**src/rtl/control_sequencer_if.sv**
```systemverilog
// Control bundle between the hardwired sequencer and the Mini-SRC datapath.
// The sequencer (master) reads the IR and the start/memory status and drives
// every bus-gating and latch-enable strobe.
interface control_sequencer_if;
  logic        start;
  logic        mem_ready;
  logic [31:0] IR;
  logic        PCout, Zhighout, Zlowout, MDRout, HIout, LOout;
  logic        MARin, PCin, MDRin, IRin, Yin, Zhighin, Zlowin, HIin, LOin;
  logic        IncPC, Read;
  logic [15:0] R0_15_out;
  logic [15:0] R0_15_in;
  logic [4:0]  opcode;
  logic        busy, done, illegal;

  modport master (
    input  start, mem_ready, IR,
    output PCout, Zhighout, Zlowout, MDRout, HIout, LOout,
    output MARin, PCin, MDRin, IRin, Yin, Zhighin, Zlowin, HIin, LOin,
    output IncPC, Read, R0_15_out, R0_15_in, opcode, busy, done, illegal
  );

  modport slave (
    output start, mem_ready, IR,
    input  PCout, Zhighout, Zlowout, MDRout, HIout, LOout,
    input  MARin, PCin, MDRin, IRin, Yin, Zhighin, Zlowin, HIin, LOin,
    input  IncPC, Read, R0_15_out, R0_15_in, opcode, busy, done, illegal
  );
endinterface

```
**src/rtl/control_sequencer.sv**
```systemverilog
// Hardwired fetch/decode/execute sequencer for the Mini-SRC datapath.
// One instruction runs per start: T0..T2 fetch, T3..T5(T6) execute.
// Outputs are decoded from the state register and the IR only; start and
// mem_ready influence nothing but the next state.
module control_sequencer (
  input  logic                 clock,
  input  logic                 clear,
  control_sequencer_if.master  bus
);

  localparam logic [3:0] S_IDLE = 4'd0;
  localparam logic [3:0] S_T0   = 4'd1;
  localparam logic [3:0] S_T1   = 4'd2;
  localparam logic [3:0] S_T2   = 4'd3;
  localparam logic [3:0] S_T3   = 4'd4;
  localparam logic [3:0] S_T4   = 4'd5;
  localparam logic [3:0] S_T5   = 4'd6;
  localparam logic [3:0] S_T6   = 4'd7;
  localparam logic [3:0] S_HALT = 4'd8;

  // Instruction op -> ALU operation code (00000 for anything unsupported).
  function automatic logic [4:0] alu_code(input logic [4:0] op);
    case (op)
      5'b00000: alu_code = 5'b00011;
      5'b00001: alu_code = 5'b00100;
      5'b00100: alu_code = 5'b01010;
      5'b00101: alu_code = 5'b01011;
      5'b01111: alu_code = 5'b01110;
      default:  alu_code = 5'b00000;
    endcase
  endfunction

  // True for the ops this sequencer knows how to execute.
  function automatic logic op_legal(input logic [4:0] op);
    case (op)
      5'b00000, 5'b00001, 5'b00100, 5'b00101, 5'b01111: op_legal = 1'b1;
      default: op_legal = 1'b0;
    endcase
  endfunction

  // Register number -> one-hot 16-bit select.
  function automatic logic [15:0] reg_select(input logic [3:0] idx);
    reg_select = 16'h0001 << idx;
  endfunction

  logic [3:0] state_r;
  logic [3:0] next_state_s;
  logic       t1_first_r;
  logic [4:0] op_s;
  logic [3:0] ra_s, rb_s, rc_s;
  logic       legal_s;
  logic       is_mul_s;

  assign op_s     = bus.IR[31:27];
  assign ra_s     = bus.IR[26:23];
  assign rb_s     = bus.IR[22:19];
  assign rc_s     = bus.IR[18:15];
  assign legal_s  = op_legal(op_s);
  assign is_mul_s = (op_s == 5'b01111);

  // State register; t1_first_r marks the first cycle spent in T1 so the PC
  // is loaded exactly once without making PCin depend on mem_ready.
  always_ff @(posedge clock) begin
    if (clear) begin
      state_r    <= S_IDLE;
      t1_first_r <= 1'b0;
    end else begin
      state_r    <= next_state_s;
      t1_first_r <= (next_state_s == S_T1) && (state_r != S_T1);
    end
  end

  // Next-state sequencing.
  always_comb begin
    next_state_s = state_r;
    case (state_r)
      S_IDLE: next_state_s = bus.start ? S_T0 : S_IDLE;
      S_T0:   next_state_s = S_T1;
      S_T1:   next_state_s = bus.mem_ready ? S_T2 : S_T1;
      S_T2:   next_state_s = S_T3;
      S_T3:   next_state_s = legal_s ? S_T4 : S_HALT;
      S_T4:   next_state_s = S_T5;
      S_T5:   next_state_s = is_mul_s ? S_T6 : S_IDLE;
      S_T6:   next_state_s = S_IDLE;
      S_HALT: next_state_s = S_HALT;
      default: next_state_s = S_IDLE;
    endcase
  end

  // Moore output decode: one bus driver per active cycle, all else low.
  always_comb begin
    bus.PCout     = 1'b0;
    bus.Zhighout  = 1'b0;
    bus.Zlowout   = 1'b0;
    bus.MDRout    = 1'b0;
    bus.HIout     = 1'b0;
    bus.LOout     = 1'b0;
    bus.MARin     = 1'b0;
    bus.PCin      = 1'b0;
    bus.MDRin     = 1'b0;
    bus.IRin      = 1'b0;
    bus.Yin       = 1'b0;
    bus.Zhighin   = 1'b0;
    bus.Zlowin    = 1'b0;
    bus.HIin      = 1'b0;
    bus.LOin      = 1'b0;
    bus.IncPC     = 1'b0;
    bus.Read      = 1'b0;
    bus.R0_15_out = 16'h0000;
    bus.R0_15_in  = 16'h0000;
    bus.opcode    = 5'b00000;
    bus.done      = 1'b0;
    bus.illegal   = 1'b0;
    if ((state_r != S_IDLE) && (state_r != S_HALT)) begin
      bus.busy = 1'b1;
    end else begin
      bus.busy = 1'b0;
    end
    case (state_r)
      S_T0: begin
        bus.PCout  = 1'b1;
        bus.MARin  = 1'b1;
        bus.IncPC  = 1'b1;
        bus.Zlowin = 1'b1;
      end
      S_T1: begin
        bus.Zlowout = 1'b1;
        bus.Read    = 1'b1;
        bus.MDRin   = 1'b1;
        bus.PCin    = t1_first_r;
      end
      S_T2: begin
        bus.MDRout = 1'b1;
        bus.IRin   = 1'b1;
      end
      S_T3: begin
        // An undecodable op leaves T3 silent and heads to HALT.
        if (legal_s) begin
          bus.R0_15_out = reg_select(rb_s);
          bus.Yin       = 1'b1;
        end else begin
          bus.R0_15_out = 16'h0000;
          bus.Yin       = 1'b0;
        end
      end
      S_T4: begin
        bus.R0_15_out = reg_select(rc_s);
        bus.opcode    = alu_code(op_s);
        bus.Zlowin    = 1'b1;
        bus.Zhighin   = is_mul_s;
      end
      S_T5: begin
        bus.Zlowout = 1'b1;
        if (is_mul_s) begin
          bus.LOin = 1'b1;
        end else begin
          bus.R0_15_in = reg_select(ra_s);
          bus.done     = 1'b1;
        end
      end
      S_T6: begin
        bus.Zhighout = 1'b1;
        bus.HIin     = 1'b1;
        bus.done     = 1'b1;
      end
      S_HALT: bus.illegal = 1'b1;
      default: bus.illegal = 1'b0;
    endcase
  end

endmodule

```
**src/flat_wrapper.sv**
```systemverilog
// flat-port wrapper written by rule: the top's interface ports become plain ports
module control_sequencer_flat 
  (clock, clear, bus_start, bus_mem_ready, bus_IR, bus_PCout, bus_Zhighout, bus_Zlowout, bus_MDRout, bus_HIout, bus_LOout, bus_MARin, bus_PCin, bus_MDRin, bus_IRin, bus_Yin, bus_Zhighin, bus_Zlowin, bus_HIin, bus_LOin, bus_IncPC, bus_Read, bus_R0_15_out, bus_R0_15_in, bus_opcode, bus_busy, bus_done, bus_illegal);
  control_sequencer_if bus_i ();
  input  logic clock;
  input  logic clear;
  input wire logic [$bits(bus_i.start)-1:0] bus_start;
  input wire logic [$bits(bus_i.mem_ready)-1:0] bus_mem_ready;
  input wire logic [$bits(bus_i.IR)-1:0] bus_IR;
  output wire logic [$bits(bus_i.PCout)-1:0] bus_PCout;
  output wire logic [$bits(bus_i.Zhighout)-1:0] bus_Zhighout;
  output wire logic [$bits(bus_i.Zlowout)-1:0] bus_Zlowout;
  output wire logic [$bits(bus_i.MDRout)-1:0] bus_MDRout;
  output wire logic [$bits(bus_i.HIout)-1:0] bus_HIout;
  output wire logic [$bits(bus_i.LOout)-1:0] bus_LOout;
  output wire logic [$bits(bus_i.MARin)-1:0] bus_MARin;
  output wire logic [$bits(bus_i.PCin)-1:0] bus_PCin;
  output wire logic [$bits(bus_i.MDRin)-1:0] bus_MDRin;
  output wire logic [$bits(bus_i.IRin)-1:0] bus_IRin;
  output wire logic [$bits(bus_i.Yin)-1:0] bus_Yin;
  output wire logic [$bits(bus_i.Zhighin)-1:0] bus_Zhighin;
  output wire logic [$bits(bus_i.Zlowin)-1:0] bus_Zlowin;
  output wire logic [$bits(bus_i.HIin)-1:0] bus_HIin;
  output wire logic [$bits(bus_i.LOin)-1:0] bus_LOin;
  output wire logic [$bits(bus_i.IncPC)-1:0] bus_IncPC;
  output wire logic [$bits(bus_i.Read)-1:0] bus_Read;
  output wire logic [$bits(bus_i.R0_15_out)-1:0] bus_R0_15_out;
  output wire logic [$bits(bus_i.R0_15_in)-1:0] bus_R0_15_in;
  output wire logic [$bits(bus_i.opcode)-1:0] bus_opcode;
  output wire logic [$bits(bus_i.busy)-1:0] bus_busy;
  output wire logic [$bits(bus_i.done)-1:0] bus_done;
  output wire logic [$bits(bus_i.illegal)-1:0] bus_illegal;
  assign bus_i.start = bus_start;
  assign bus_i.mem_ready = bus_mem_ready;
  assign bus_i.IR = bus_IR;
  assign bus_PCout = bus_i.PCout;
  assign bus_Zhighout = bus_i.Zhighout;
  assign bus_Zlowout = bus_i.Zlowout;
  assign bus_MDRout = bus_i.MDRout;
  assign bus_HIout = bus_i.HIout;
  assign bus_LOout = bus_i.LOout;
  assign bus_MARin = bus_i.MARin;
  assign bus_PCin = bus_i.PCin;
  assign bus_MDRin = bus_i.MDRin;
  assign bus_IRin = bus_i.IRin;
  assign bus_Yin = bus_i.Yin;
  assign bus_Zhighin = bus_i.Zhighin;
  assign bus_Zlowin = bus_i.Zlowin;
  assign bus_HIin = bus_i.HIin;
  assign bus_LOin = bus_i.LOin;
  assign bus_IncPC = bus_i.IncPC;
  assign bus_Read = bus_i.Read;
  assign bus_R0_15_out = bus_i.R0_15_out;
  assign bus_R0_15_in = bus_i.R0_15_in;
  assign bus_opcode = bus_i.opcode;
  assign bus_busy = bus_i.busy;
  assign bus_done = bus_i.done;
  assign bus_illegal = bus_i.illegal;
  control_sequencer u_core (.clock(clock), .clear(clear), .bus(bus_i));
endmodule
```
**config.mk**
```make
export PLATFORM = ihp-sg13g2
export DESIGN_NAME = control_sequencer_flat
export DESIGN_NICKNAME = d
export VERILOG_FILES = /design/src/rtl/control_sequencer_if.sv /design/src/rtl/control_sequencer.sv /design/src/flat_wrapper.sv
export SDC_FILE = /design/constraint.sdc
export NUM_CORES = 1
export LEC_CHECK = 0
export BUFFER_PORTS_ARGS = -buffer_cell sg13g2_buf_2
export CAP_MARGIN = 15
export CORE_AREA = 20 20 83 86
export DETAILED_ROUTE_END_ITERATION = 16
export DIE_AREA = 0 0 103 106
export GPL_TIMING_DRIVEN = 1
export PLACE_DENSITY = 0.8
export RECOVER_POWER = 25
export SYNTH_ARGS = -nofsm -noshare
export SYNTH_HDL_FRONTEND = slang
export SYNTH_SLANG_ARGS = --single-unit
export TNS_END_PERCENT = 1
```
**constraint.sdc**
```tcl
create_clock -name clock -period 2.2 [get_ports clock]
set_clock_uncertainty 0.05 [all_clocks]
set_input_delay 0.44 -clock clock [delete_from_list [all_inputs] [get_ports clock]]
set_output_delay 0.44 -clock clock [all_outputs]
set_load 0.03 [all_outputs]
```
**ihp-sg13g2_excerpts/config.mk**
```make
# Some lines of ihp-sg13g2/config.mk
# A value set with ?= is a default, which the design's own settings replace.
export DONT_USE_CELLS += \
sg13g2_lgcp_1 \
sg13g2_sighold \
sg13g2_slgcp_1 \
sg13g2_dfrbp_2
export MIN_ROUTING_LAYER    ?= Metal2
export MAX_ROUTING_LAYER    ?= Metal5
```
**ihp-sg13g2_excerpts/tech.lef**
```lef
# Some lines of ihp-sg13g2/lef/sg13g2_tech.lef
LAYER Metal1
  TYPE ROUTING ;
  DIRECTION HORIZONTAL ;
  PITCH 0.42 ;
  WIDTH 0.16 ;
END Metal1
LAYER Metal2
  TYPE ROUTING ;
  DIRECTION VERTICAL ;
  PITCH 0.48 ;
  WIDTH 0.20 ;
END Metal2
LAYER Metal3
  TYPE ROUTING ;
  DIRECTION HORIZONTAL ;
  PITCH 0.42 ;
  WIDTH 0.20 ;
END Metal3
LAYER Metal4
  TYPE ROUTING ;
  DIRECTION VERTICAL ;
  PITCH 0.48 ;
  WIDTH 0.20 ;
END Metal4
LAYER Metal5
  TYPE ROUTING ;
  DIRECTION HORIZONTAL ;
  PITCH 0.42 ;
  WIDTH 0.20 ;
END Metal5
# Some lines of ihp-sg13g2/lef/sg13g2_stdcell.lef
SITE CoreSite
  CLASS CORE ;
  SIZE 0.48 BY 3.78 ;
END CoreSite
```
**ihp-sg13g2_excerpts/setRC.tcl**
```tcl
# Some lines of ihp-sg13g2/setRC.tcl
# kohm/um and pF/um, for estimates until the routed wires are extracted.
set_layer_rc -layer Metal2 -resistance 2.53519E-03 -capacitance 1.69121E-04
set_layer_rc -layer Metal3 -resistance 1.54329E-03 -capacitance 1.82832E-04
set_layer_rc -layer Metal4 -resistance 6.31424E-04 -capacitance 1.66454E-04
set_layer_rc -layer Metal5 -resistance 6.84051E-04 -capacitance 8.57431E-05
set_wire_rc -signal -resistance 2.07259E-03 -capacitance 1.73072E-04
set_wire_rc -clock -resistance 2.48603E-03 -capacitance 1.44812E-04
```
**ihp-sg13g2_excerpts/cells.lib**
```liberty
/* An excerpt, not the whole library; the values are those that the flow read. It holds, for a
   selection of cell families, the type with the most instances after synthesis of the first run.
   Some cells of the worst setup path after layout of the first run are included. Some of that
   path's arcs have their delay table, with only the index points near the path's slews and loads.
   The other tables are samples, cut to their first index points. Everything else is left out. */
/* ihp-sg13g2/lib/sg13g2_stdcell_typ_1p20V_25C.lib */
library (sg13g2_stdcell_typ_1p20V_25C) {
  delay_model : table_lookup;
  capacitive_load_unit (1,pf);
  leakage_power_unit : "1pW";
  time_unit : "1ns";
  voltage_unit : "1V";
  nom_temperature : 25;
  nom_voltage : 1.2;
  operating_conditions (sg13g2_stdcell_typ_1p20V_25C) {
    process : 1;
    temperature : 25;
    voltage : 1.2;
  }
  power_lut_template (POWER_7x7ds1) {
    variable_1 : input_transition_time;
    variable_2 : total_output_net_capacitance;
  }
  lu_table_template (TIMING_DELAY_7x7ds1) {
    variable_1 : input_net_transition;
    variable_2 : total_output_net_capacitance;
  }
  cell (sg13g2_a21oi_2) {
    area : 14.5152;
    pin (Y) {
      direction : "output";
      function : "!((A1*A2)+B1)";
      timing () {
        related_pin : "A2";
        timing_sense : negative_unate;
        timing_type : combinational;
        cell_rise (TIMING_DELAY_7x7ds1) {
          index_1 ("0.0966, 0.174");
          index_2 ("0.001, 0.0468");
          values ( \
            "0.0785486, 0.218856", \
            "0.0945351, 0.246691" \
          );
        }
      }
    }
    pin (A1) {
      direction : "input";
      capacitance : 0.00581304;
      rise_capacitance : 0.00575811;
      fall_capacitance : 0.00586796;
    }
    pin (A2) {
      direction : "input";
      capacitance : 0.00608028;
      rise_capacitance : 0.00617136;
      fall_capacitance : 0.0059892;
    }
    pin (B1) {
      direction : "input";
      capacitance : 0.00564011;
      rise_capacitance : 0.00578165;
      fall_capacitance : 0.00549856;
    }
  }
  cell (sg13g2_buf_1) {
    area : 7.2576;
    pin (X) {
      direction : "output";
      function : "A";
      timing () {
        related_pin : "A";
        timing_sense : positive_unate;
        timing_type : combinational;
        cell_rise (TIMING_DELAY_7x7ds1) {
          index_1 ("0.0186, 0.0966");
          index_2 ("0.001, 0.0234");
          values ( \
            "0.0497009, 0.115315", \
            "0.0829743, 0.149228" \
          );
        }
      }
    }
    pin (A) {
      direction : "input";
      capacitance : 0.00226339;
      rise_capacitance : 0.00229273;
      fall_capacitance : 0.00223405;
    }
  }
  cell (sg13g2_buf_2) {
    area : 9.072;
    pin (X) {
      direction : "output";
      function : "A";
      timing () {
        related_pin : "A";
        timing_sense : positive_unate;
        timing_type : combinational;
        cell_rise (TIMING_DELAY_7x7ds1) {
          index_1 ("0.0966, 0.174");
          index_2 ("0.001, 0.0468");
          values ( \
            "0.0935084, 0.164723", \
            "0.117733, 0.190429" \
          );
        }
      }
    }
    pin (A) {
      direction : "input";
      capacitance : 0.00261926;
      rise_capacitance : 0.002663;
      fall_capacitance : 0.00257552;
    }
  }
  cell (sg13g2_nand2_1) {
    area : 7.2576;
    cell_leakage_power : 81.2456;
    pin (Y) {
      direction : "output";
      function : "!(A*B)";
    }
    pin (A) {
      direction : "input";
      capacitance : 0.00288593;
      rise_capacitance : 0.00292764;
      fall_capacitance : 0.00284422;
    }
    pin (B) {
      direction : "input";
      capacitance : 0.00297812;
      rise_capacitance : 0.00309603;
      fall_capacitance : 0.0028602;
    }
  }
  cell (sg13g2_nand4_1) {
    area : 10.8864;
    pin (Y) {
      direction : "output";
      function : "!(A*B*C*D)";
      timing () {
        related_pin : "B";
        timing_sense : negative_unate;
        timing_type : combinational;
        cell_fall (TIMING_DELAY_7x7ds1) {
          index_1 ("0.0186, 0.0966");
          index_2 ("0.001, 0.0234");
          values ( \
            "0.0712232, 0.249198", \
            "0.0971045, 0.281225" \
          );
        }
      }
      timing () {
        related_pin : "D";
        timing_sense : negative_unate;
        timing_type : combinational;
        cell_fall (TIMING_DELAY_7x7ds1) {
          index_1 ("0.0186, 0.0966, 0.174");
          index_2 ("0.001, 0.0234");
          values ( \
            "0.0829563, 0.26089", \
            "0.108794, 0.289985", \
            "0.1265, 0.313436" \
          );
        }
      }
    }
    pin (A) {
      direction : "input";
      capacitance : 0.00287103;
      rise_capacitance : 0.00290247;
      fall_capacitance : 0.00283958;
    }
    pin (B) {
      direction : "input";
      capacitance : 0.00301034;
      rise_capacitance : 0.00310698;
      fall_capacitance : 0.00291369;
    }
    pin (C) {
      direction : "input";
      capacitance : 0.00302907;
      rise_capacitance : 0.00313842;
      fall_capacitance : 0.00291972;
    }
    pin (D) {
      direction : "input";
      capacitance : 0.00299934;
      rise_capacitance : 0.00312127;
      fall_capacitance : 0.00287742;
    }
  }
  cell (sg13g2_nor2_1) {
    area : 7.2576;
    cell_leakage_power : 82.9235;
    pin (Y) {
      direction : "output";
      function : "!(A+B)";
      internal_power () {
        related_pin : "B";
        rise_power (POWER_7x7ds1) {
          index_1 ("0.0186, 0.0966");
          index_2 ("0.001, 0.0234, 0.039");
          values ( \
            "0.00214703, 0.00254861, 0.00255102", \
            "0.00206685, 0.00230515, 0.00233929" \
          );
        }
      }
    }
    pin (A) {
      direction : "input";
      capacitance : 0.00304068;
      rise_capacitance : 0.00301218;
      fall_capacitance : 0.00306918;
    }
    pin (B) {
      direction : "input";
      capacitance : 0.00291906;
      rise_capacitance : 0.00299277;
      fall_capacitance : 0.00284534;
    }
  }
  cell (sg13g2_o21ai_1) {
    area : 9.072;
    cell_leakage_power : 126.64;
    pin (Y) {
      direction : "output";
      function : "!((A1+A2)*B1)";
      timing () {
        related_pin : "A2";
        timing_sense : negative_unate;
        timing_type : combinational;
        cell_rise (TIMING_DELAY_7x7ds1) {
          index_1 ("0.174, 0.3294");
          index_2 ("0.001, 0.0234");
          values ( \
            "0.108542, 0.286795", \
            "0.138326, 0.351492" \
          );
        }
      }
      internal_power () {
        related_pin : "B1";
        rise_power (POWER_7x7ds1) {
          index_1 ("0.0186, 0.0966");
          index_2 ("0.001, 0.0234, 0.039");
          values ( \
            "0.00172614, 0.00224959, 0.00224182", \
            "0.00156982, 0.00200902, 0.00204874" \
          );
        }
      }
    }
    pin (A1) {
      direction : "input";
      capacitance : 0.00337155;
      rise_capacitance : 0.00346418;
      fall_capacitance : 0.00327892;
    }
    pin (A2) {
      direction : "input";
      capacitance : 0.0033406;
      rise_capacitance : 0.00352754;
      fall_capacitance : 0.00315366;
    }
    pin (B1) {
      direction : "input";
      capacitance : 0.00320963;
      rise_capacitance : 0.00329962;
      fall_capacitance : 0.00311964;
    }
  }
}
```
; ---- Cells and area after synthesis of the first run, for the excerpt's cell types
[synth_cells_by_type]
columns = cell_type, n, total_area_um2
row1 = o21ai_1, 19, 172.4
row2 = nor2_1, 18, 130.6
row3 = nand2_1, 17, 123.4
row4 = nand4_1, 8, 87.1
row5 = buf_1, 8, 58.1
row6 = a21oi_2, 1, 14.5
row7 = other types (18), 77, 901.8
row8 = total, 148, 1487.8

; ---- Slew, load and delay along the final worst setup path of the first run
; With extracted wires. A load is pins plus wire; the timer also models wire resistance, so a delay can differ from the table's value at that load.
[layout_launch]
path_type = in2out
input_arrival_ns = 0.4400
[layout_arcs]
columns = cell_type, pins, edge_in_out, wire_delay_in_ns, in_slew_ns, fanout, load_cap_pF, cell_delay_ns
row1 = buf_1, A->X, rise->rise, 0.0001, 0.0001, 5, 0.0215, 0.1015
row2 = nand4_1, B->Y, rise->fall, 0.0003, 0.0944, 1, 0.0063, 0.1400
row3 = a21oi_2, A2->Y, fall->rise, 0.0000, 0.1124, 7, 0.0296, 0.1707
row4 = nand4_1, D->Y, rise->fall, 0.0002, 0.1473, 4, 0.0192, 0.2704
row5 = o21ai_1, A2->Y, fall->rise, 0.0004, 0.2483, 1, 0.0053, 0.1600
row6 = buf_2, A->X, rise->rise, 0.0001, 0.1196, 1, 0.0332, 0.1509
[layout_path_end]
arrival_time_ns = 1.4349
required_time_ns = 1.7100
setup_slack_ns = 0.2751

==> results of run 1 <==
power groups by stage:
| stage | combinational [mW] | sequential [mW] | clock [mW] |
|---|---|---|---|
| final | 0.0876 | 0.134 | 0.0536 |
| after global routing | 0.0952 | 0.134 | 0.0581 |
| after CTS | 0.0900 | 0.133 | 0.0536 |
| after detailed placement | 0.0892 | 0.135 | 0 |
| after global placement | 0.0889 | 0.135 | 0 |
| after floorplan | 0.0553 | 0.134 | 0 |
synth_stat cells (all sizes together) (2+ instances only):
master  instances  area [sq um]
a21o            2          25.4
a21oi           7          68.9
and2            4          36.3
and4            2          29.0
buf             9          72.6
dfrbpq          5           245
inv            12          65.3
nand2          17           123
nand2b          9          81.6
nand3           6          54.4
nand4           8          87.1
nor2           18           131
nor2b           9          81.6
nor3            8          79.8
nor4            5          54.4
o21ai          19           172
or2             4          36.3
area by class of cell:
cell class / instances / area, sq um
clock buffer: 3 / 27.2
clock inverter: 1 / 5.44
fill: 255 / 1620
inverter: 12 / 65.3
multi-input combinational: 120 / 1090
sequential: 5 / 245
tie: 8 / 58.1
timing repair buffer: 75 / 660
routing by layer:
metal / up-vias / global-route usage, % / routed length (um) / part of all wire [%]
Metal5: - / 0 / 0 / 0
Metal3: 18 / 9.97 / 2330 / 45
Metal4: 0 / 0 / 45 / 0.88
Metal2: 527 / 16.6 / 2750 / 54
Metal1: 646 / - / - / -
critical path: stages:
cell and delay (ps):
buf_1 100, nand4_1 140, a21oi_2 170, nand4_1 270, o21ai_1 160, buf_2 150
registers in the layout, summed over array words and instances, names as in the netlist:
name	count
u_core.state_r	4
u_core.t1_first_r	1
metrics by stage:
| stage | total power, mW | cell area, sq um | setup slack (ps) |
|---|---|---|---|
| after floorplan | 0.189 | 1530 | 467 |
| after global placement | 0.224 | 2140 | 309 |
| after detailed placement | 0.224 | 2140 | 321 |
| after CTS | 0.277 | 2170 | 287 |
| after global routing | 0.287 | 2150 | 142 |
| final | 0.275 | 2150 | 275 |
cells by family (layout without fill, tap and decap cells):
| kind of cell | count (synthesis) | count (layout) | share of synthesized area, % |
|---|---|---|---|
| buffers and inverters | 21 | 91 | 9.27 |
| AO/OA/AOI/OAI | 28 | 28 | 17.9 |
| XOR/XNOR | 1 | 1 | 0.976 |
| other | 2 | 8 | 0.976 |
| flip-flops | 5 | 5 | 16.5 |
| AND/OR/NAND/NOR | 91 | 91 | 54.4 |
worst max path at each step:
| stage | slack, ps | startpoint | depth (start not counted) | end |
|---|---|---|---|---|
| after floorplan | 470 | bus_IR[28] | 4 | bus_R0_15_out[14] |
| final | 280 | bus_IR[29] | 6 | bus_R0_15_out[5] |
| after global placement | 310 | bus_IR[30] | 6 | bus_R0_15_out[14] |
| after CTS | 290 | u_core.state_r[3] | 6 | bus_R0_15_in[8] |
| after global routing | 140 | bus_IR[29] | 6 | bus_R0_15_out[5] |
| after detailed placement | 320 | bus_IR[30] | 6 | bus_R0_15_out[8] |
==> results.rst, run 1 <==
.. list-table::
   :header-rows: 1

   * - Metric
     - Value
   * - Run status
     - complete, no violations
   * - Global-route wire length before repair
     - 7.65 mm
   * - Number of standard cells in the final layout excluding fillers
     - 224
   * - R2R depth
     - 5
   * - Register bit count reported by yosys
     - 5
   * - Final hold violations
     - 0
   * - Final weighted congestion in routability-driven placement
     - 0.575
   * - Via density
     - 5.32
   * - Endpoint of the most critical register-to-register path
     - u_core.state_r[2]
   * - Classification of the worst-slack hold path
     - flop to flop
   * - Number of input and output port buffers inserted
     - 74
   * - Category of the most critical setup path
     - input port to output port
   * - Clock transition time at the flip-flop clock pins of the worst setup and hold paths
     - 40 ps
   * - Slew of the pin with the lowest slew margin
     - 442 ps
   * - Die Span X
     - 103 um
   * - Synth-to-layout area growth
     - 44.6%
   * - Fraction of layout cells with a size suffix above 1
     - 30.8%
   * - Number of distinct library cell variants in the gate-level netlist after synthesis
     - 24
   * - Share of power burned in registers
     - around half
   * - Int Power
     - ~0.19 mW
   * - Share of total power in the clock network
     - 19.5%
   * - Inserted tap cell count
     - 0
   * - Utilization after layout
     - 57.0%
   * - # rows
     - 16
   * - Mean post-synth cell area
     - 10.1 sq um
   * - Final routed wirelength across all metal layers
     - slightly above 5 mm
   * - Sequential fraction of the synthesis area
     - 16.5%
   * - Max-cap check violation count
     - 0
   * - Number of buffers on the longest clock path
     - 2
   * - First-iteration detailed-routing DRC count
     - 77
   * - DRC Markers
     - 0
   * - Combinational fraction of design power
     - a little under a third
   * - CTS H-tree lvls
     - 1
   * - Number of max-fanout violations in the final report
     - 0
   * - Most common library cell in the layout ignoring fill and taps
     - buf_2
   * - Data required time of the worst path
     - roughly 1700 ps
   * - Worst-path maximum fanout
     - 7
   * - Vertical die dimension
     - 106 um
   * - Switching share of power
     - approximately a third
   * - Main synth FF type
     - dfrbpq_1
   * - CORE AREA
     - 3770 sq um
   * - Startpoint Class
     - input port
   * - Post-Route Setup TNS
     - 0 ps
   * - Power per cell area
     - 128 nW/um^2
   * - Cells resized by post-CTS repair
     - 0
   * - Antenna violations before repair
     - 0
   * - Upper clock frequency limit
     - 520 MHz
   * - Length of the first detailed-routing pass in iterations
     - 4
   * - Number of failing setup endpoints in the final timing report
     - 0
   * - CTS Buf Count
     - 3
   * - Max rail drop VDD
     - ~1.9 mV
   * - Die Outline Area
     - between 10,000 and 15,000 sq um
   * - Via count
     - 1,191
   * - Number of buffers added to fix hold violations after cts
     - 0
   * - Max-Slew Margin vs Limit
     - 82.4%
   * - Clock tree from TritonCTS
     - built
   * - Wirelength per Cell
     - 22.9 um
   * - Total number of nets in the final design
     - ~260
   * - Master cell of the clock root buffer
     - buf_2
   * - Clock period minus worst slack
     - 1920 ps
   * - Post-CTS Setup Bufs
     - 0
   * - Net switching power figure
     - 0.0869 mW
   * - Worst hold slack after final layout
     - 363 ps
   * - Boundary Pins
     - 93
   * - Highest-count cells in the layout ignoring fill and taps
     - 67 x buf_2, 19 x o21ai_1, 18 x nor2_1, 17 x nand2_1, 13 x inv_1
   * - Clock latency on the worst-skew pair
     - 150 ps
   * - GRT Total Usage
     - between 6 and 7%
   * - Placed cells
     - 220
   * - Number of routed nets with antenna violations
     - 0
   * - Number of global-route vias before repair
     - ~1,200
   * - Critical R2R Launch
     - u_core.state_r[3]
   * - Kind of end point of the critical path
     - output port
   * - CTS sink count
     - 5
   * - Setup repair after global routing missed its margin
     - no
   * - Total of warnings raised by yosys
     - 1
   * - Overflow left after global routing
     - 0
   * - Number of slew-limit violations in the final report
     - 0
   * - Initial Util
     - 39.4%
   * - Worst hold path stage count
     - 2
   * - Post-Synthesis Cell Area
     - between 1000 and 1500 sq um
   * - Data arrival at the endpoint of the critical path
     - 1430 ps
   * - Hold wc startpoint
     - u_core.state_r[3]
   * - Maximum number of pins on one net before global-route repair
     - 9
   * - Placed wire-length estimate after detailed placement
     - 4.43 mm
   * - Post-route fraction of the period consumed by the critical path
     - 87.5%
   * - Hold-critical path endpoint
     - u_core.state_r[3]
   * - Post-Synthesis Cells
     - 148
   * - Antenna fix cells
     - 0
   * - Static leakage
     - roughly 110 nW
   * - Worst setup slack for register-to-register paths
     - 1090 ps
(Power assumes the default switching activity.)
==> run 2: changes to the inputs <==
BUFFER_PORTS_ARGS = unset   (was -buffer_cell sg13g2_buf_2)
DONT_BUFFER_PORTS = 1   (was unset)
PLACE_DENSITY = unset   (was 0.8)
==> results.rst, run 2 (same netlist as run 1, synthesis figures left out) <==
.. list-table::
   :header-rows: 1

   * - Metric
     - Value
   * - Length of routed wiring on Metal2
     - 2.46 mm (was 2.75 mm)
   * - Antenna fix cells
     - 0 (unchanged)
   * - Clock latency on the worst-skew pair
     - 150 ps (about the same)
   * - Placed cells
     - 167 (was 220)
   * - Classification of the worst-slack hold path
     - input port to flop (was flop to flop)
   * - CTS sink count
     - 5 (unchanged)
   * - Number of max-fanout violations in the final report
     - 0 (unchanged)
   * - Worst setup slack for register-to-register paths
     - 930 ps (was 1090 ps)
   * - Final hold violations
     - 0 (unchanged)
   * - R2R depth
     - 4 (was 5)
   * - Antenna violations before repair
     - 0 (unchanged)
   * - Post-CTS Setup Bufs
     - 0 (unchanged)
   * - Vertical die dimension
     - 106 um (unchanged)
   * - Master cell of the clock root buffer
     - buf_2 (unchanged)
   * - Worst-case setup margin in the final layout
     - 194 ps (was 275 ps)
   * - Die Span X
     - 103 um (unchanged)
   * - Metal4 wire length
     - 123 um (was 45 um)
   * - Number of input and output port buffers inserted
     - 0 (was 74)
   * - Worst-path maximum fanout
     - 7 (unchanged)
   * - Boundary Pins
     - 93 (unchanged)
   * - Run status
     - complete, no violations (unchanged)
   * - Placed wire-length estimate after detailed placement
     - 4.12 mm (was 4.43 mm)
   * - Leading registers by flop count
     - u_core.state_r x4, u_core.t1_first_r x1 (unchanged)
   * - Inserted tap cell count
     - 0 (unchanged)
   * - Number of buffers on the longest clock path
     - 2 (unchanged)
   * - Startpoint Class
     - input port (unchanged)
   * - Number of standard cells in the final layout excluding fillers
     - 171 (was 224)
   * - Post-route fraction of the period consumed by the critical path
     - 91.2% (was 87.5%)
   * - Post-Route Setup TNS
     - 0 ps (unchanged)
   * - Cells resized by post-CTS repair
     - 0 (unchanged)
   * - Initial Util
     - 39.4% (unchanged)
   * - Via density
     - 6.06 (was 5.32)
   * - Data required time of the worst path
     - 1710 ps (about the same)
   * - Power per cell area
     - 150 nW/um^2 (was 128 nW/um^2)
   * - Via count
     - 1,037 (was 1,191)
   * - Hold-critical path endpoint
     - u_core.state_r[2] (was u_core.state_r[3])
   * - Global-route wire length before repair
     - 7.01 mm (was 7.65 mm)
   * - Static leakage
     - 133 nW (was 107 nW)
   * - Setup repair after global routing missed its margin
     - no (unchanged)
   * - Category of the most critical setup path
     - input port to output port (unchanged)
   * - Overflow left after global routing
     - 0 (unchanged)
   * - Tot Pwr
     - 0.247 mW (was 0.275 mW)
   * - DRC Markers
     - 0 (unchanged)
   * - Upper clock frequency limit
     - 499 MHz (was 520 MHz)
   * - Max-Slew Margin vs Limit
     - 81.6% (was 82.4%)
   * - Total number of nets in the final design
     - 208 (was 261)
   * - Slew of the pin with the lowest slew margin
     - 461 ps (was 442 ps)
   * - Number of slew-limit violations in the final report
     - 0 (unchanged)
   * - Number of routed nets with antenna violations
     - 0 (unchanged)
   * - CTS Buf Count
     - 3 (unchanged)
   * - Length of the first detailed-routing pass in iterations
     - 4 (unchanged)
   * - Kind of end point of the critical path
     - output port (unchanged)
   * - CORE AREA
     - 3770 sq um (unchanged)
   * - Highest routed layer
     - Metal4 (unchanged)
   * - Worst hold path stage count
     - 1 (was 2)
   * - Max FFs per register
     - 4 (unchanged)
   * - Endpoint of the most critical register-to-register path
     - u_core.t1_first_r (was u_core.state_r[2])
   * - GRT Total Usage
     - 5.86% (was 6.40%)
   * - Most flops, register
     - u_core.state_r (unchanged)
   * - Clock tree from TritonCTS
     - built (unchanged)
   * - Wirelength per Cell
     - 27.4 um (was 22.9 um)
   * - CTS H-tree lvls
     - 1 (unchanged)
   * - Worst slack after detailed placement
     - 313 ps (was 321 ps)
   * - Final routed wirelength across all metal layers
     - 4.68 mm (was 5.12 mm)
   * - Clock transition time at the flip-flop clock pins of the worst setup and hold paths
     - 40 ps (about the same)
   * - Max rail drop VDD
     - 3.35 mV (was 1.89 mV)
   * - Wire length on Metal3
     - 2.10 mm (was 2.33 mm)
   * - Synth-to-layout area growth
     - 10.6% (was 44.6%)
   * - Fraction of layout cells with a size suffix above 1
     - 2.34% (was 30.8%)
   * - Number of buffers added to fix hold violations after cts
     - 0 (unchanged)
   * - Clock period minus worst slack
     - 2010 ps (was 1920 ps)
   * - Highest-count cells in the layout ignoring fill and taps
     - 22 x buf_1, 19 x o21ai_1, 18 x nor2_1, 17 x nand2_1, 13 x inv_1 (was 67 x buf_2, 19 x o21ai_1, 18 x nor2_1, 17 x nand2_1, 13 x inv_1)
   * - # rows
     - 16 (unchanged)
   * - Max-cap check violation count
     - 0 (unchanged)
   * - Critical R2R Launch
     - u_core.state_r[1] (was u_core.state_r[3])
   * - Data arrival at the endpoint of the critical path
     - 1520 ps (was 1430 ps)
   * - Number of global-route vias before repair
     - 993 (was 1,192)
   * - First-iteration detailed-routing DRC count
     - 69 (was 77)
   * - Hold wc startpoint
     - clear (was u_core.state_r[3])
   * - Number of failing setup endpoints in the final timing report
     - 0 (unchanged)
   * - Final weighted congestion in routability-driven placement
     - 0.585 (was 0.575)
   * - Most common library cell in the layout ignoring fill and taps
     - buf_1 (was buf_2)
   * - Maximum number of pins on one net before global-route repair
     - 9 (unchanged)
   * - Die Outline Area
     - 10,900 sq um (unchanged)
   * - Utilization after layout
     - 43.6% (was 57.0%)
run 2: cell count changes in the layout (fill, tap and decap cells not counted), sizes merged:
| cell | before | now |
|---|---|---|
| buf | 78 | 25 |
run 2: critical path, stage by stage:
cell     delay (ps)
or2_1           150
a21oi_1         250
nand4_1         290
o21ai_1         390
run 2: where the power goes:
group | switching [mW] | internal [mW]
combinational | 0.0441 | 0.0165
sequential | 0.00431 | 0.129
clock | 0.0246 | 0.0281
run 2: how the worst max path moves through the flow:
stage                     cells past startpoint               from           endpoint  slack, ps
after global routing                          5         bus_IR[30]   bus_R0_15_out[6]         80
after CTS                                     5  u_core.state_r[3]    bus_R0_15_in[6]        280
after detailed placement                      4         bus_IR[30]   bus_R0_15_out[8]        310
final                                         4         bus_IR[30]   bus_R0_15_out[8]        190
after global placement                        4         bus_IR[28]   bus_R0_15_out[8]        340
after floorplan                               4         bus_IR[28]  bus_R0_15_out[14]        470
run 2: layout make-up:
cell class / count / area, sq um
Inverter: 12 / 65.3
Fill cell: 262 / 2130
Clock buffer: 3 / 27.2
Sequential cell: 5 / 245
Clock inverter: 1 / 5.44
Tie cell: 8 / 58.1
Timing Repair Buffer: 22 / 160
Multi-Input combinational cell: 120 / 1090
run 2: per-stage QoR:
stage,area (sq um),hold slack [ps]
final,1650,288
after global placement,1620,324
after floorplan,1530,288
after CTS,1650,289
after detailed placement,1620,356
after global routing,1650,279
run 2: per-layer routing:
| layer | vias to the layer above | GRT usage, % |
|---|---|---|
| Metal1 | 540 | - |
| Metal2 | 467 | 16.0 |
| Metal3 | 30 | 8.59 |
| Metal4 | 0 | 0 |
| Metal5 | - | 0 |
==> run 3: changes to the inputs <==
CORE_AREA = 18 18 81 84   (was 20 20 83 86)
DIE_AREA = 0 0 99 102   (was 0 0 103 106)
==> results.rst, run 3 (same netlist as run 1, synthesis figures left out) <==
.. list-table::
   :header-rows: 1

   * - Metric
     - Value
   * - Run status
     - complete, no violations (unchanged)
   * - Upper clock frequency limit
     - 517 MHz (was 499 MHz)
   * - Metal4 wire length
     - 128 um (was 123 um)
   * - CTS H-tree lvls
     - 1 (unchanged)
   * - Final routed wirelength across all metal layers
     - 4.52 mm (was 4.68 mm)
   * - Length of the first detailed-routing pass in iterations
     - 4 (unchanged)
   * - Max-Slew Margin vs Limit
     - 82.2% (was 81.6%)
   * - Length of routed wiring on Metal2
     - 2.28 mm (was 2.46 mm)
   * - Boundary Pins
     - 93 (unchanged)
   * - Setup repair after global routing missed its margin
     - no (unchanged)
   * - Overflow left after global routing
     - 0 (unchanged)
   * - # rows
     - 17 (was 16)
   * - Most common library cell in the layout ignoring fill and taps
     - buf_1 (unchanged)
   * - CTS Buf Count
     - 3 (unchanged)
   * - GRT Total Usage
     - 5.88% (was 5.86%)
   * - Fraction of layout cells with a size suffix above 1
     - 2.89% (was 2.34%)
   * - Antenna violations before repair
     - 0 (unchanged)
   * - Number of slew-limit violations in the final report
     - 0 (unchanged)
   * - Placed wire-length estimate after detailed placement
     - 3.95 mm (was 4.12 mm)
   * - Cell area reported after detailed placement
     - 1630 sq um (was 1620 sq um)
   * - Die Span X
     - 99 um (was 103 um)
   * - Static leakage
     - 147 nW (was 133 nW)
   * - Worst-path maximum fanout
     - 8 (was 7)
   * - Max-cap check violation count
     - 0 (unchanged)
   * - Placed cells
     - 169 (was 167)
   * - Global-route wire length before repair
     - 6.76 mm (was 7.01 mm)
   * - Number of buffers on the longest clock path
     - 2 (unchanged)
   * - Data arrival at the endpoint of the critical path
     - 1440 ps (was 1520 ps)
   * - Clock period minus worst slack
     - 1930 ps (was 2010 ps)
   * - Power per cell area
     - 147 nW/um^2 (was 150 nW/um^2)
   * - Number of input and output port buffers inserted
     - 0 (unchanged)
   * - Startpoint Class
     - flop (was input port)
   * - Via density
     - 6.37 (was 6.06)
   * - CTS sink count
     - 5 (unchanged)
   * - Final weighted congestion in routability-driven placement
     - 0.503 (was 0.585)
   * - Post-Route Setup TNS
     - 0 ps (unchanged)
   * - Clock tree from TritonCTS
     - built (unchanged)
   * - Post-route fraction of the period consumed by the critical path
     - 87.9% (was 91.2%)
   * - DRC Markers
     - 0 (unchanged)
   * - Inserted tap cell count
     - 0 (unchanged)
   * - Die Outline Area
     - 10,100 sq um (was 10,900 sq um)
   * - Worst hold slack after final layout
     - 298 ps (was 288 ps)
   * - Vertical die dimension
     - 102 um (was 106 um)
   * - Number of failing setup endpoints in the final timing report
     - 0 (unchanged)
   * - Classification of the worst-slack hold path
     - input port to flop (unchanged)
   * - Clock transition time at the flip-flop clock pins of the worst setup and hold paths
     - 40 ps (about the same)
   * - Max rail drop VDD
     - 1.46 mV (was 3.35 mV)
   * - First-iteration detailed-routing DRC count
     - 60 (was 69)
   * - Wire length on Metal3
     - 2.12 mm (was 2.10 mm)
   * - Number of buffers added to fix hold violations after cts
     - 0 (unchanged)
   * - Via count
     - 1,102 (was 1,037)
   * - Number of routed nets with antenna violations
     - 0 (unchanged)
   * - Most flops, register
     - u_core.state_r (unchanged)
   * - Final hold violations
     - 0 (unchanged)
   * - Initial Util
     - 37.1% (was 39.4%)
   * - Highest-count cells in the layout ignoring fill and taps
     - 24 x buf_1, 19 x o21ai_1, 18 x nor2_1, 17 x nand2_1, 13 x inv_1 (was 22 x buf_1, 19 x o21ai_1, 18 x nor2_1, 17 x nand2_1, 13 x inv_1)
   * - CORE AREA
     - 4010 sq um (was 3770 sq um)
   * - Utilization after layout
     - 41.5% (was 43.6%)
   * - Leading registers by flop count
     - u_core.state_r x4, u_core.t1_first_r x1 (unchanged)
   * - Post-CTS Setup Bufs
     - 0 (unchanged)
   * - Category of the most critical setup path
     - flop to output port (was input port to output port)
   * - Final instance area
     - 1670 sq um (was 1650 sq um)
   * - Filler cells
     - 277 (was 262)
   * - Synth-to-layout area growth
     - 12.0% (was 10.6%)
   * - Maximum number of pins on one net before global-route repair
     - 9 (unchanged)
   * - Worst-case setup margin in the final layout
     - 266 ps (was 194 ps)
   * - Cells resized by post-CTS repair
     - 0 (unchanged)
   * - Data required time of the worst path
     - 1710 ps (about the same)
   * - Antenna fix cells
     - 0 (unchanged)
   * - Number of standard cells in the final layout excluding fillers
     - 173 (was 171)
   * - Tot Pwr
     - 0.245 mW (was 0.247 mW)
   * - Max FFs per register
     - 4 (unchanged)
   * - Worst slack after detailed placement
     - 339 ps (was 313 ps)
   * - Kind of end point of the critical path
     - output port (unchanged)
   * - Wirelength per Cell
     - 26.2 um (was 27.4 um)
   * - Number of global-route vias before repair
     - 997 (was 993)
   * - Clock latency on the worst-skew pair
     - 140 ps (was 150 ps)
   * - Master cell of the clock root buffer
     - buf_2 (unchanged)
   * - Number of max-fanout violations in the final report
     - 0 (unchanged)
   * - Total number of nets in the final design
     - 210 (was 208)
   * - Slew of the pin with the lowest slew margin
     - 447 ps (was 461 ps)
## run 3: cell count changes in the layout (fill, tap and decap cells not counted), sizes merged
| cell | delta |
|---|---|
| buf | +2 |
## run 3: critical path, cell delays in order, from the launching register on
cell and delay [ps]:
dfrbpq_1 240, nand2b_1 190, nor3_2 230, nand4_1 300, o21ai_1 160, buf_1 190
## run 3: where the power goes
| group | switching [mW] | internal [mW] |
|---|---|---|
| clock network | 0.0227 | 0.0281 |
| registers | 0.00424 | 0.129 |
| logic | 0.0443 | 0.0166 |
| total | 0.0712 | 0.174 |
## run 3: cell type report
class	instances	area [sq um]	area share [%]
tie	8	58.1	3.49
clock inverter	1	5.44	0.327
clock buffer	3	27.2	1.63
sequential	5	245	14.7
inverter	12	65.3	3.92
multi-input combinational	120	1090	65.5
timing repair buffer	24	174	10.5
## run 3: worst paths after layout
kind | to | startpoint | cells past startpoint | slack [ps]
max reg2reg | u_core.t1_first_r | u_core.state_r[1] | 4 | 940
max | bus_R0_15_out[7] | u_core.state_r[3] | 5 | 270
min reg2reg | u_core.state_r[3] | u_core.state_r[3] | 2 | 350
min | u_core.state_r[0] | clear | 1 | 300
## run 3: routing by layer
layer / GRT usage [%] / up-vias / part of all wire (%)
Metal4: 0 / 0 / 2.8
Metal2: 15.1 / 522 / 50
Metal1: - / 544 / -
Metal5: 0 / - / 0
Metal3: 8.99 / 36 / 47
